===== src/rtl/pwm_pkg.sv =====
// Shared definitions for the complementary PWM channel: default widths and
// the dead-time state machine encoding.
package pwm_pkg;

    localparam int CNT_W_DEF = 16;
    localparam int DT_W_DEF  = 8;

    // OFF: both gates low, waiting for the channel to run.
    // DT_TO_x: both gates low while the dead-time counter drains before turning x on.
    // x_ON: gate x driven.
    typedef enum logic [2:0] {
        OFF      = 3'd0,
        DT_TO_HS = 3'd1,
        HS_ON    = 3'd2,
        DT_TO_LS = 3'd3,
        LS_ON    = 3'd4
    } dt_state_t;

endpackage


===== src/rtl/pwm_deadtime_fsm.sv =====
// Dead-time insertion for one high-side/low-side gate pair. Turns the raw
// PWM level into two gate drives with both gates low for max(dt_act_i,1)
// cycles around every transition. The gates are registered from the next
// state, so at most one of them can be high in any cycle.
module pwm_deadtime_fsm
    import pwm_pkg::*;
#(
    parameter int DT_W = DT_W_DEF
) (
    input  logic            clk_i,
    input  logic            rst_n_i,
    input  logic            raw_i,
    input  logic            run_i,
    input  logic [DT_W-1:0] dt_act_i,
    output logic            hs_gate_o,
    output logic            ls_gate_o
);

    dt_state_t       state_q, state_d;
    logic [DT_W-1:0] dt_cnt_q, dt_cnt_d;
    logic            hs_q, hs_d;
    logic            ls_q, ls_d;

    // Next-state logic. dt_cnt holds the dead cycles still owed, counting the
    // current one, so a loaded value of 0 or 1 gives exactly one dead cycle.
    // A raw flip during a dead phase restarts the dead phase toward the other
    // gate.
    always_comb begin
        state_d  = state_q;
        dt_cnt_d = dt_cnt_q;
        if (!run_i) begin
            state_d  = OFF;
            dt_cnt_d = '0;
        end else begin
            unique case (state_q)
                OFF: begin
                    state_d  = raw_i ? DT_TO_HS : DT_TO_LS;
                    dt_cnt_d = dt_act_i;
                end
                DT_TO_HS: begin
                    if (!raw_i) begin
                        state_d  = DT_TO_LS;
                        dt_cnt_d = dt_act_i;
                    end else if (dt_cnt_q <= DT_W'(1)) begin
                        state_d  = HS_ON;
                        dt_cnt_d = '0;
                    end else begin
                        dt_cnt_d = dt_cnt_q - DT_W'(1);
                    end
                end
                HS_ON: begin
                    if (!raw_i) begin
                        state_d  = DT_TO_LS;
                        dt_cnt_d = dt_act_i;
                    end
                end
                DT_TO_LS: begin
                    if (raw_i) begin
                        state_d  = DT_TO_HS;
                        dt_cnt_d = dt_act_i;
                    end else if (dt_cnt_q <= DT_W'(1)) begin
                        state_d  = LS_ON;
                        dt_cnt_d = '0;
                    end else begin
                        dt_cnt_d = dt_cnt_q - DT_W'(1);
                    end
                end
                LS_ON: begin
                    if (raw_i) begin
                        state_d  = DT_TO_HS;
                        dt_cnt_d = dt_act_i;
                    end
                end
                default: begin
                    state_d  = OFF;
                    dt_cnt_d = '0;
                end
            endcase
        end
        hs_d = (state_d == HS_ON);
        ls_d = (state_d == LS_ON);
    end

    // State, dead-time counter and gate registers; reset parks both gates low.
    always_ff @(posedge clk_i) begin
        if (!rst_n_i) begin
            state_q  <= OFF;
            dt_cnt_q <= '0;
            hs_q     <= 1'b0;
            ls_q     <= 1'b0;
        end else begin
            state_q  <= state_d;
            dt_cnt_q <= dt_cnt_d;
            hs_q     <= hs_d;
            ls_q     <= ls_d;
        end
    end

    assign hs_gate_o = hs_q;
    assign ls_gate_o = ls_q;

endmodule


===== src/rtl/pwm_deadtime_channel.sv =====
// One complementary PWM channel: period counter, double-buffered
// period/duty/dead-time configuration, sticky fault shutdown, and a
// dead-time gate driver. New configuration only reaches the active
// registers at a period boundary, or immediately while the channel is idle.
module pwm_deadtime_channel
    import pwm_pkg::*;
#(
    parameter int CNT_W = CNT_W_DEF,
    parameter int DT_W  = DT_W_DEF
) (
    input  logic             wb_clk_i,
    input  logic             wb_rst_n_i,
    input  logic             enable_i,
    input  logic [CNT_W-1:0] period_i,
    input  logic [CNT_W-1:0] duty_i,
    input  logic [DT_W-1:0]  deadtime_i,
    input  logic             cfg_load_i,
    input  logic             fault_i,
    input  logic             fault_clr_i,
    output logic             hs_gate_o,
    output logic             ls_gate_o,
    output logic             cycle_start_o,
    output logic             fault_o
);

    logic [CNT_W-1:0] cnt_q, cnt_d;
    logic [CNT_W-1:0] period_act_q, period_act_d;
    logic [CNT_W-1:0] duty_act_q, duty_act_d;
    logic [DT_W-1:0]  dt_act_q, dt_act_d;
    logic [CNT_W-1:0] period_pend_q, period_pend_d;
    logic [CNT_W-1:0] duty_pend_q, duty_pend_d;
    logic [DT_W-1:0]  dt_pend_q, dt_pend_d;
    logic             pend_valid_q, pend_valid_d;
    logic             fault_q, fault_d;

    logic running;
    logic fsm_run;
    logic raw;
    logic wrap;
    logic xfer;

    // A fault arriving this cycle stops the counter and the gates at the same
    // edge that latches it, ahead of enable and configuration.
    assign running = enable_i && !fault_q;
    assign fsm_run = running && !fault_i;
    assign raw     = (cnt_q < duty_act_q);
    assign wrap    = (cnt_q == period_act_q);
    assign xfer    = pend_valid_q && (wrap || !running);

    // Counter, configuration double-buffer and sticky fault next-state.
    always_comb begin
        fault_d = fault_i || (fault_q && !fault_clr_i);

        cnt_d = '0;
        if (fsm_run) begin
            cnt_d = wrap ? '0 : cnt_q + CNT_W'(1);
        end

        period_act_d = period_act_q;
        duty_act_d   = duty_act_q;
        dt_act_d     = dt_act_q;
        if (xfer) begin
            period_act_d = period_pend_q;
            duty_act_d   = duty_pend_q;
            dt_act_d     = dt_pend_q;
        end

        // A load coinciding with a transfer refills pending and keeps it valid.
        period_pend_d = period_pend_q;
        duty_pend_d   = duty_pend_q;
        dt_pend_d     = dt_pend_q;
        pend_valid_d  = pend_valid_q;
        if (cfg_load_i) begin
            period_pend_d = period_i;
            duty_pend_d   = duty_i;
            dt_pend_d     = deadtime_i;
            pend_valid_d  = 1'b1;
        end else if (xfer) begin
            pend_valid_d = 1'b0;
        end
    end

    // Channel state registers with synchronous active-low reset.
    always_ff @(posedge wb_clk_i) begin
        if (!wb_rst_n_i) begin
            cnt_q         <= '0;
            period_act_q  <= '0;
            duty_act_q    <= '0;
            dt_act_q      <= '0;
            period_pend_q <= '0;
            duty_pend_q   <= '0;
            dt_pend_q     <= '0;
            pend_valid_q  <= 1'b0;
            fault_q       <= 1'b0;
        end else begin
            cnt_q         <= cnt_d;
            period_act_q  <= period_act_d;
            duty_act_q    <= duty_act_d;
            dt_act_q      <= dt_act_d;
            period_pend_q <= period_pend_d;
            duty_pend_q   <= duty_pend_d;
            dt_pend_q     <= dt_pend_d;
            pend_valid_q  <= pend_valid_d;
            fault_q       <= fault_d;
        end
    end

    pwm_deadtime_fsm #(
        .DT_W (DT_W)
    ) u_fsm (
        .clk_i     (wb_clk_i),
        .rst_n_i   (wb_rst_n_i),
        .raw_i     (raw),
        .run_i     (fsm_run),
        .dt_act_i  (dt_act_q),
        .hs_gate_o (hs_gate_o),
        .ls_gate_o (ls_gate_o)
    );

    // Qualified by the reset input so the pulse stays low while reset is held,
    // even though the counter already reads 0 and enable may still be high.
    assign cycle_start_o = wb_rst_n_i && running && (cnt_q == '0);
    assign fault_o       = fault_q;

endmodule


===== config.mk =====
export PLATFORM = ihp-sg13g2
export DESIGN_NAME = pwm_deadtime_channel
export DESIGN_NICKNAME = d
export VERILOG_FILES = /design/src/rtl/pwm_pkg.sv /design/src/rtl/pwm_deadtime_fsm.sv /design/src/rtl/pwm_deadtime_channel.sv
export SDC_FILE = /design/constraint.sdc
export NUM_CORES = 1
export LEC_CHECK = 0
export BUFFER_PORTS_ARGS = -buffer_cell sg13g2_buf_4
export CAP_MARGIN = 10
export CORE_MARGIN = 20
export CORE_UTILIZATION = 47
export DETAILED_ROUTE_END_ITERATION = 10
export PLACE_DENSITY = 0.66
export SLEW_MARGIN = 20
export SYNTH_ARGS = -nofsm -noshare
export SYNTH_HDL_FRONTEND = slang
export SYNTH_HIERARCHICAL = 1
export SYNTH_SLANG_ARGS = --single-unit
export TNS_END_PERCENT = 20

===== constraint.sdc =====
create_clock -name wb_clk_i -period 4.5 [get_ports wb_clk_i]
set_clock_uncertainty 0.05 [all_clocks]
set_input_delay 0.9 -clock wb_clk_i [delete_from_list [all_inputs] [get_ports wb_clk_i]]
set_output_delay 0.9 -clock wb_clk_i [all_outputs]
set_load 0.02 [all_outputs]

==> metrics.txt, run 1 <==
most common cell in the netlist dfrbpq_1; hold path startpoint period_pend_q[15]$_SDFFE_PN0P_; area grow syn2layout 18.14%; largest net degree at the start of global routing 17; Ys Warns 4; Post-CTS Setup Inserts 0; Avg Cell Area, Syn between 15 and 20 um^2; CTS Sinks 110; Fmax roughly 390 MHz; DRC Markers 0; compound-cell area share of the yosys netlist 15.42%; number of global-route vias before repair between 5000 and 6000; Reg power frac 58.3%; grt ovf 0; CTS Hold Buffers Added 0; Post-synth top cells dfrbpq_1, o21ai_1, nand2_1; share of cells above drive strength 1 just over 8%; fillers 1271; Inst Count DP 846; die height 194.0 um; Cells after Synth 687; minimum clock period between 2 and 3 ns; CP required 3.55 ns; Diodes inserted 0; xor and xnor area share after synthesis ~4.4%; # IOs 50; RSZ-0062 raised after global routing no; total track usage approximately 7.1%; arrival time worst endpoint roughly 1.6 ns; multi-input logic area 4966 um^2; root cell of the clock tree buf_8; num rows 40; worst vdd ir 3790 uV; Top FF cell, synth dfrbpq_1; worst slack at placement ~1.9 ns; H-tree level count 4; nature of the critical path endpoint primary output; power per cell area 180.1 nW/um^2; post-route setup TNS 0 ns; Chip Width 194.0 um; via count 4897; Synth area leaders dfrbpq_1, o21ai_1, a21o_1; maximum buffer depth of the clock tree 2; Clock Power Share 33.9%; DR pass1 iterations 4; Synth cell types 32; Critical path origin enable_i; critical-path maximum fanout 5; Iter 0 DRT Violations 259; Pins Over Slew Limit 0; starting density of the core between 40% and 50%; Worst Tran Pin Value 0.3919 ns; WL per Instance 21.96 um; register area share after synthesis between 40% and 50%; TritonCTS clock tree done; hpwl dp 15000 um; post-synthesis mux area share 0%; Seq. cell area 5389 um^2; final std cells w/o fill 865; die area 37620 um^2; Hold Worst Slack 0.2560 ns; static leakage approximately 700 nW; Tcrit/Tclk final 56.33%; final antenna-violating net count 0; main combinational cell family by area after synthesis simple AND/OR/NAND/NOR gates; clock latency at the later pin of the worst-skew pair 0.30 ns; Logic pwr share just under 8%; Final Setup Violations 0; Setup crit start kind input pin; sw power 0.3937 mW; Max Cap Viol 0; routability cong. 0.4990; Min-Delay Path Class register to register; pins over their fanout limit 1; worst r2r src cnt_q[12]$_SDFF_PP0_; status finished with violations; worst setup margin 1.965 ns; Core ar. 23220 um^2; Slew headroom a little over four fifths; final hold vios 0; area leader, netlist dfrbpq_1; Clk pin slew, worst setup/hold paths 0.03 ns; # port buffers 49; simple-gate share of the synthesized area 24.72%; NumNets Final a little over 900; mapped cell area between 10000 and 15000 um^2; Routed WL approximately 19000 um; Layout Utilization 56.68%; CTS resizes 0; area share of the largest cell type after synthesis 48.37%; first-pass GRT wire length 31080 um; initial antenna violation count 0; Cell Int Power 1.976 mW; Worst Path Class, Setup input pin to primary output; TAP cells 0; Seq cells post-synth 110; via/cell ratio 5.661; Num CTS Buffers 17; violations in the final reports max-fanout violations; Sw Ratio between 10% and 20%
-- registers in the layout, summed over array words and instances, names as in the netlist, 2 cells and up --
name and count:
cnt_q 16, dt_act_q 8, dt_pend_q 8, duty_act_q 16, duty_pend_q 16, period_act_q 16, period_pend_q 16, u_fsm/dt_cnt_q 8
u_fsm/state_q 2
-- placed cells by master (no fill, tap or decap), types with 17 or more instances in the layout --
cell type and count:
dfrbpq_1 110, tiehi 110, buf_1 62, o21ai_1 59, nand2_1 57, nand2b_1 56, a21oi_1 52, buf_4 49
nand3_1 47, a21o_1 42, nand3b_1 40, nor2_1 35, xor2_1 21, inv_1 17
-- cell families (layout without fill, tap and decap cells) --
kind of cell | Yosys count | after routing
flip-flops | 110 | 110
buffers and inverters | 76 | 146
XOR/XNOR | 34 | 34
AND/OR/NAND/NOR | 297 | 297
AO/OA/AOI/OAI | 168 | 168
other | 2 | 110
-- worst max-delay path, cell delays in order --
cell and delay (ns):
buf_4 0.06, nor2b_1 0.23, nand3_1 0.12, nor2_1 0.13, buf_4 0.14
-- layout make-up --
class                   instances  share of cell area (%)
flip-flops and latches        110                   40.94
repair buffers                111                   8.822
inverters                      16                  0.6754
clock inverters                 2                 0.08270
multi-input cells             499                   37.73
tie cells                     110                   6.065
clock buffers                  17                   5.693
-- routing by layer --
layer   routed length (um)  GRT usage, %  part of all wire, %
Metal5                   0             0                    0
Metal4                 279             0                  1.5
Metal3                8148         11.12                   43
Metal2               10570         18.01                   56
-- final timing paths --
path	end	slack, ns	cells past startpoint
worst max-delay path	cycle_start_o	1.97	5
worst min register to register	period_pend_q[15]$_SDFFE_PN0P_	0.26	2
worst max register to register	u_fsm/dt_cnt_q[3]$_SDFFE_PN0P_	2.14	12
worst min-delay path	period_pend_q[15]$_SDFFE_PN0P_	0.26	2
-- stage by stage --
step                area, um^2  power (mW)
finish                   13160       2.371
detailed placement       12400       1.578
global placement         12400       1.571
global route             13160       2.448
CTS                      13160       2.389
floorplan                11930       1.528
-- power by group through the flow --
| stage | clock (mW) | sequential, mW | combinational [mW] |
|---|---|---|---|
| after floorplan | 0 | 1.39 | 0.141 |
| after global placement | 0 | 1.39 | 0.178 |
| after detailed placement | 0 | 1.39 | 0.184 |
| after CTS | 0.822 | 1.38 | 0.185 |
| after global routing | 0.857 | 1.38 | 0.207 |
| final | 0.804 | 1.38 | 0.186 |
No activity file was read; power rests on OpenSTA's default activity.
==> run 2, diff against run 1 <==
PLACE_DENSITY = 0.69   (was 0.66)
clock period = 2.1 ns   (was 4.5 ns; I/O delays follow)
==> run 2 against run 1 <==
- the run still ends with max-fanout violations unresolved
- wire length rose by 1.3%
- count of clock-buffer cells in the layout did not move
- largest cell class unchanged
- final cell count rose by 2.0%
- clock power rose by 110%
- final area rose by 1.1%
- non-clock buffer count rose by 17
- global-route usage rose by 0.071 points
==> metrics.txt, run 2 (synthesis results as in run 1) <==
worst r2r src cnt_q[15]$_SDFF_PP0_; register-to-register setup slack 0.12 ns (-2.02 ns); die area 37620 um^2 (unchanged); total track usage 7.165% (+0.071 points); DRC Markers 0 (unchanged); Min-Delay Path Class input pin to register; static leakage 685.7 nW (-1.4%); hold path startpoint period_i[7]; sw power 0.8413 mW (+110%); Sw Ratio 16.54% (-0.063 points); number of global-route vias before repair 5110 (+0.69%); DR pass1 iterations 4 (unchanged); Routed WL 19240 um (+1.3%); Reg power frac 58.2% (about the same); # IOs 50 (unchanged); post-route setup TNS 0 ns (unchanged); largest net degree at the start of global routing 17 (unchanged); worst vdd ir 5055 uV (+33%); Clock Power Share 33.8% (about the same); via/cell ratio 5.711 (+0.88%); minimum clock period 1.976 ns; Clk pin slew, worst setup/hold paths 0.03 ns (about the same); Metal4 wire length 423 um (+52%); clock latency at the later pin of the worst-skew pair 0.30 ns (about the same); Setup crit start kind register; initial antenna violation count 0 (unchanged); most frequent cells in the layout dfrbpq_1, tiehi, buf_1; # port buffers 49 (unchanged); first-pass GRT wire length 31340 um (+0.86%); starting density of the core 47.98% (unchanged); final antenna-violating net count 0 (unchanged); Max Cap Viol 0 (unchanged); Finished Cell Area 13310 um^2 (+1.1%); violations in the final reports max-fanout violations; status finished with violations; Core ar. 23220 um^2 (unchanged); worst slack at placement 0.06250 ns (-1.877 ns); TAP cells 0 (unchanged); TritonCTS clock tree done; CTS Sinks 110 (unchanged); critical-path maximum fanout 6 (+1); arrival time worst endpoint 2.10 ns (+0.52 ns); Final Setup Violations 0 (unchanged); area grow syn2layout 19.44%; maximum buffer depth of the clock tree 2 (unchanged); share of cells above drive strength 1 9.070% (+0.86 points); Diodes inserted 0 (unchanged); pins over their fanout limit 1 (unchanged); Chip Width 194.0 um (unchanged); routability cong. 0.5045 (+1.1%); Logic pwr share 8.0% (+0.2 points); Critical path origin cnt_q[15]$_SDFF_PP0_; power per cell area 382.1 nW/um^2 (+110%); fillers 1284 (+1.0%); Crit path largest cell delay 0.25 ns (+0.02 ns); num rows 40 (unchanged); die height 194.0 um (unchanged); area post-placement 12520 um^2 (+0.91%); nature of the critical path endpoint register; via count 5037 (+2.9%); Worst Path Class, Setup register to register; H-tree level count 4 (unchanged); CP required 2.22 ns (-1.33 ns); Metal3 Routed Length 8293 um (+1.8%); Fmax about 500 MHz; Slew headroom 86.77% (+2.4 points); Pins Over Slew Limit 0 (unchanged); grt ovf 0 (unchanged); wl on Metal2 10520 um (-0.42%); Tcrit/Tclk final 94.12%; top layer in use Metal4; NumNets Final 928 (+1.9%); worst setup margin 0.1235 ns (-1.842 ns); root cell of the clock tree buf_8; hpwl dp 15200 um (+1.3%); Num CTS Buffers 17 (unchanged); final hold vios 0 (unchanged); Worst Tran Pin Value 0.3318 ns (-0.06003 ns); CP max stage cell dfrbpq_1; Iter 0 DRT Violations 300 (+16%); RSZ-0062 raised after global routing yes; WL per Instance 21.81 um (-0.66%); Cell Int Power 4.243 mW (+110%); CTS Hold Buffers Added 0 (unchanged); worst path cell trace xnor2_1 > nand4_1 > nor3_1 > a221oi_1 > buf_2 > and2_1 > a22oi_1 > nand2_1 > or2_1 > o21ai_1
## run 2: cell types whose count changed in the layout (fill, tap and decap cells not counted), sizes merged
| cell | delta |
|---|---|
| buf | +17 |
## run 2: layout make-up
cell class | count | area, um^2 | area share, %
sequential | 110 | 5389 | 40.49
multi-input combinational | 499 | 4966 | 37.31
timing repair buffer | 128 | 1306 | 9.816
tie | 110 | 798.3 | 5.999
clock buffer | 17 | 749.3 | 5.631
inverter | 16 | 88.91 | 0.6680
clock inverter | 2 | 10.89 | 0.08180
## run 2: worst paths after layout
check,endpoint,cells past startpoint
max,u_fsm/dt_cnt_q[5]$_SDFFE_PN0P_,10
min,period_pend_q[7]$_SDFFE_PN0P_,3
max reg2reg,u_fsm/dt_cnt_q[5]$_SDFFE_PN0P_,10
min reg2reg,dt_pend_q[5]$_SDFFE_PN0P_,2
## run 2: critical path, delay by kind of cell, from the launching register on
| family | cells | cell delay, ns |
|---|---|---|
| AOI/OAI and AO/OA | 3 | 0.44 |
| buffers and inverters | 1 | 0.15 |
| DFF | 1 | 0.25 |
| and+or+nand+nor | 5 | 0.78 |
| xor gates and xnor gates | 1 | 0.16 |
## run 2: layer usage
metal,vias up,global-route usage (%)
Metal5,-,0
Metal4,0,0
Metal3,89,11.20
Metal2,2231,18.23
Metal1,2717,-
## run 2: per-stage QoR
| stage | cells | hold WS, ns | util (%) | power (mW) |
|---|---|---|---|---|
| after floorplan | 795 | 0.2288 | - | 3.274 |
| after global placement | 859 | 0.2453 | 53.89 | 3.374 |
| after detailed placement | 859 | 0.2451 | 53.89 | 3.388 |
| after CTS | 878 | 0.2154 | 57.16 | 5.128 |
| after global routing | 882 | 0.2176 | 57.30 | 5.255 |
| final | 882 | 0.2399 | 57.30 | 5.085 |
## run 2: what timing repair did
item                                   CTS  global route
endpoints found under the hold margin    0             0
setup endpoints to repair                0             8
setup buffers                            0             4
resized for setup                        0             1
## run 2: power groups by stage
stage	Clock (mW)	Combinational [mW]	Sequential [mW]
after floorplan	0	0.303	2.97
after global placement	0	0.391	2.98
after detailed placement	0	0.403	2.98
after CTS	1.76	0.405	2.96
after global routing	1.83	0.457	2.96
final	1.72	0.409	2.96
==> run 3, diff against run 2 <==
BUFFER_PORTS_ARGS = -buffer_cell sg13g2_buf_2   (was -buffer_cell sg13g2_buf_4)
==> run 3 against run 2 <==
- the flow still finishes with violations (max-fanout violations)
- global-route usage increased by 0.071 points
- worst setup slack worse by 0.025 ns
- final cell count stayed put
- via count up 0.36%
- count of clock-buffer cells in the layout unchanged
- sequential power is essentially flat
- maximum frequency is 1.2% lower
- total power barely moved
- critical path type unchanged
==> metrics.txt, run 3 (synthesis results as in run 1) <==
Core ar. 23220 um^2 (unchanged); # IOs 50 (unchanged); Metal4 wire length 732 um (+73%); arrival time worst endpoint 2.12 ns (+0.02 ns); Num CTS Buffers 17 (unchanged); routability cong. 0.5034 (-0.22%); share of cells above drive strength 1 9.524% (+0.45 points); worst vdd ir 10470 uV (+110%); Metal3 Routed Length 8317 um (+0.29%); DRC Markers 0 (unchanged); Tcrit/Tclk final 95.29% (+1.2 points); Diodes inserted 0 (unchanged); critical-path maximum fanout 8 (+2); worst path cell trace nor2b_1 > o21ai_1 > o21ai_1 > a21o_1 > a221oi_1 > buf_1 > nand2b_1 > a221oi_1 > buf_2 > buf_2 > nor2b_1 > o21ai_1 > a21oi_1; RSZ-0062 raised after global routing no; CP most frequent cell o21ai_1; Worst Tran Pin Value 0.3740 ns (+0.04221 ns); NumNets Final 928 (unchanged); H-tree level count 4 (unchanged); Setup crit start kind register; Min-Delay Path Class input pin to register; minimum clock period 2.001 ns (+0.02455 ns); Routed WL 19840 um (+3.1%); area grow syn2layout 17.59%; pins over their fanout limit 1 (unchanged); nature of the critical path endpoint register; via/cell ratio 5.731 (+0.36%); power per cell area 388.4 nW/um^2 (+1.7%); num rows 40 (unchanged); post-route setup TNS 0 ns (unchanged); CTS Sinks 110 (unchanged); via count 5055 (+0.36%); final hold vios 0 (unchanged); Hold Worst Slack 0.2478 ns (+0.007952 ns); clock latency at the later pin of the worst-skew pair 0.30 ns (about the same); hpwl dp 15690 um (+3.2%); Max Cap Viol 0 (unchanged); Iter 0 DRT Violations 221 (-26%); starting density of the core 47.98% (unchanged); wl on Metal2 10750 um (+2.2%); first-pass GRT wire length 31410 um (+0.23%); most frequent cells in the layout dfrbpq_1, tiehi, buf_1; # port buffers 49 (unchanged); CP required 2.22 ns (about the same); initial antenna violation count 0 (unchanged); DR pass1 iterations 4 (unchanged); die area 37620 um^2 (unchanged); Worst path top cell family by delay compound AO/OA/AOI/OAI gates; TritonCTS clock tree done; Chip Width 194.0 um (unchanged); static leakage 703.0 nW (+2.5%); status finished with violations; number of global-route vias before repair 5108 (-0.039%); WL per Instance 22.49 um (+3.1%); TAP cells 0 (unchanged); Crit path largest cell delay 0.26 ns (about the same); grt ovf 0 (unchanged); Worst Path Class, Setup register to register; fillers 1262 (-1.7%); root cell of the clock tree buf_8; violations in the final reports max-fanout violations; Clk pin slew, worst setup/hold paths 0.03 ns (about the same); Final Setup Violations 0 (unchanged); CP max stage cell a221oi_1; final antenna-violating net count 0 (unchanged); Slew headroom 85.08% (-1.7 points); maximum buffer depth of the clock tree 2 (unchanged); Pins Over Slew Limit 0 (unchanged); die height 194.0 um (unchanged); crit path buf inv count 3 (+2); total track usage 7.236% (+0.071 points); Fmax 499.7 MHz (-1.2%); largest net degree at the start of global routing 17 (unchanged)
## run 3: cell count changes in the layout (fill, tap and decap cells not counted)
cell	before	now
buf_1	70	66
buf_8	1	5
buf_2	8	58
buf_4	50	0
## run 3: area by class of cell
type	instances	area (um^2)	share of cell area, %
tie	110	798.3	6.093
clock inverter	2	10.89	0.08309
inverter	16	88.91	0.6786
sequential	110	5389	41.13
timing repair buffer	128	1100	8.392
clock buffer	17	749.3	5.719
multi-input combinational	499	4966	37.90
## run 3: repair_timing
action | 4_1_cts | 5_1_grt
hold buffers | 0 | 0
resized for setup | 0 | 0
setup buffers | 0 | 7
setup endpoints to repair | 0 | 8
## run 3: final timing paths
check / slack [ns] / start / endpoint / depth (start not counted)
min reg2reg: 0.26 / u_fsm/dt_cnt_q[7]$_SDFFE_PN0P_ / u_fsm/dt_cnt_q[7]$_SDFFE_PN0P_ / 2
max reg2reg: 0.1 / cnt_q[13]$_SDFF_PP0_ / u_fsm/dt_cnt_q[6]$_SDFFE_PN0P_ / 13
min: 0.25 / duty_i[4] / duty_pend_q[4]$_SDFFE_PN0P_ / 3
max: 0.1 / cnt_q[13]$_SDFF_PP0_ / u_fsm/dt_cnt_q[6]$_SDFFE_PN0P_ / 13
## run 3: metal layers
metal | track usage [%] | vias to the layer above | share of wire, %
Metal2 | 18.31 | 2215 | 54
Metal3 | 11.35 | 115 | 42
Metal4 | 0.04802 | 3 | 3.7
Metal1 | - | 2722 | -
Metal5 | 0 | - | 0.18
## run 3: where the power goes
group          switching [mW]  internal, mW
sequential             0.0357          2.92
clock                   0.582          1.14
combinational           0.239         0.166
## run 3: tightest hold or removal path: cells and delay by family
| kind | cells | cell delay [ns] |
|---|---|---|
| buffers and inverters | 1 | 0.06 |
| AO/OA/AOI/OAI | 1 | 0.05 |
| AND/OR/NAND/NOR | 1 | 0.03 |
## run 3: metrics by stage
step	total power, mW	setup WS [ns]	area (um^2)	cells	util, %
global placement	3.364	0.1130	12270	854	52.84
finish	5.089	0.09896	13100	882	56.41
detailed placement	3.380	0.03236	12290	856	52.91
CTS	5.131	0.01762	13050	875	56.18
floorplan	3.274	0.3602	11930	795	-
global route	5.257	0.01049	13100	882	56.41
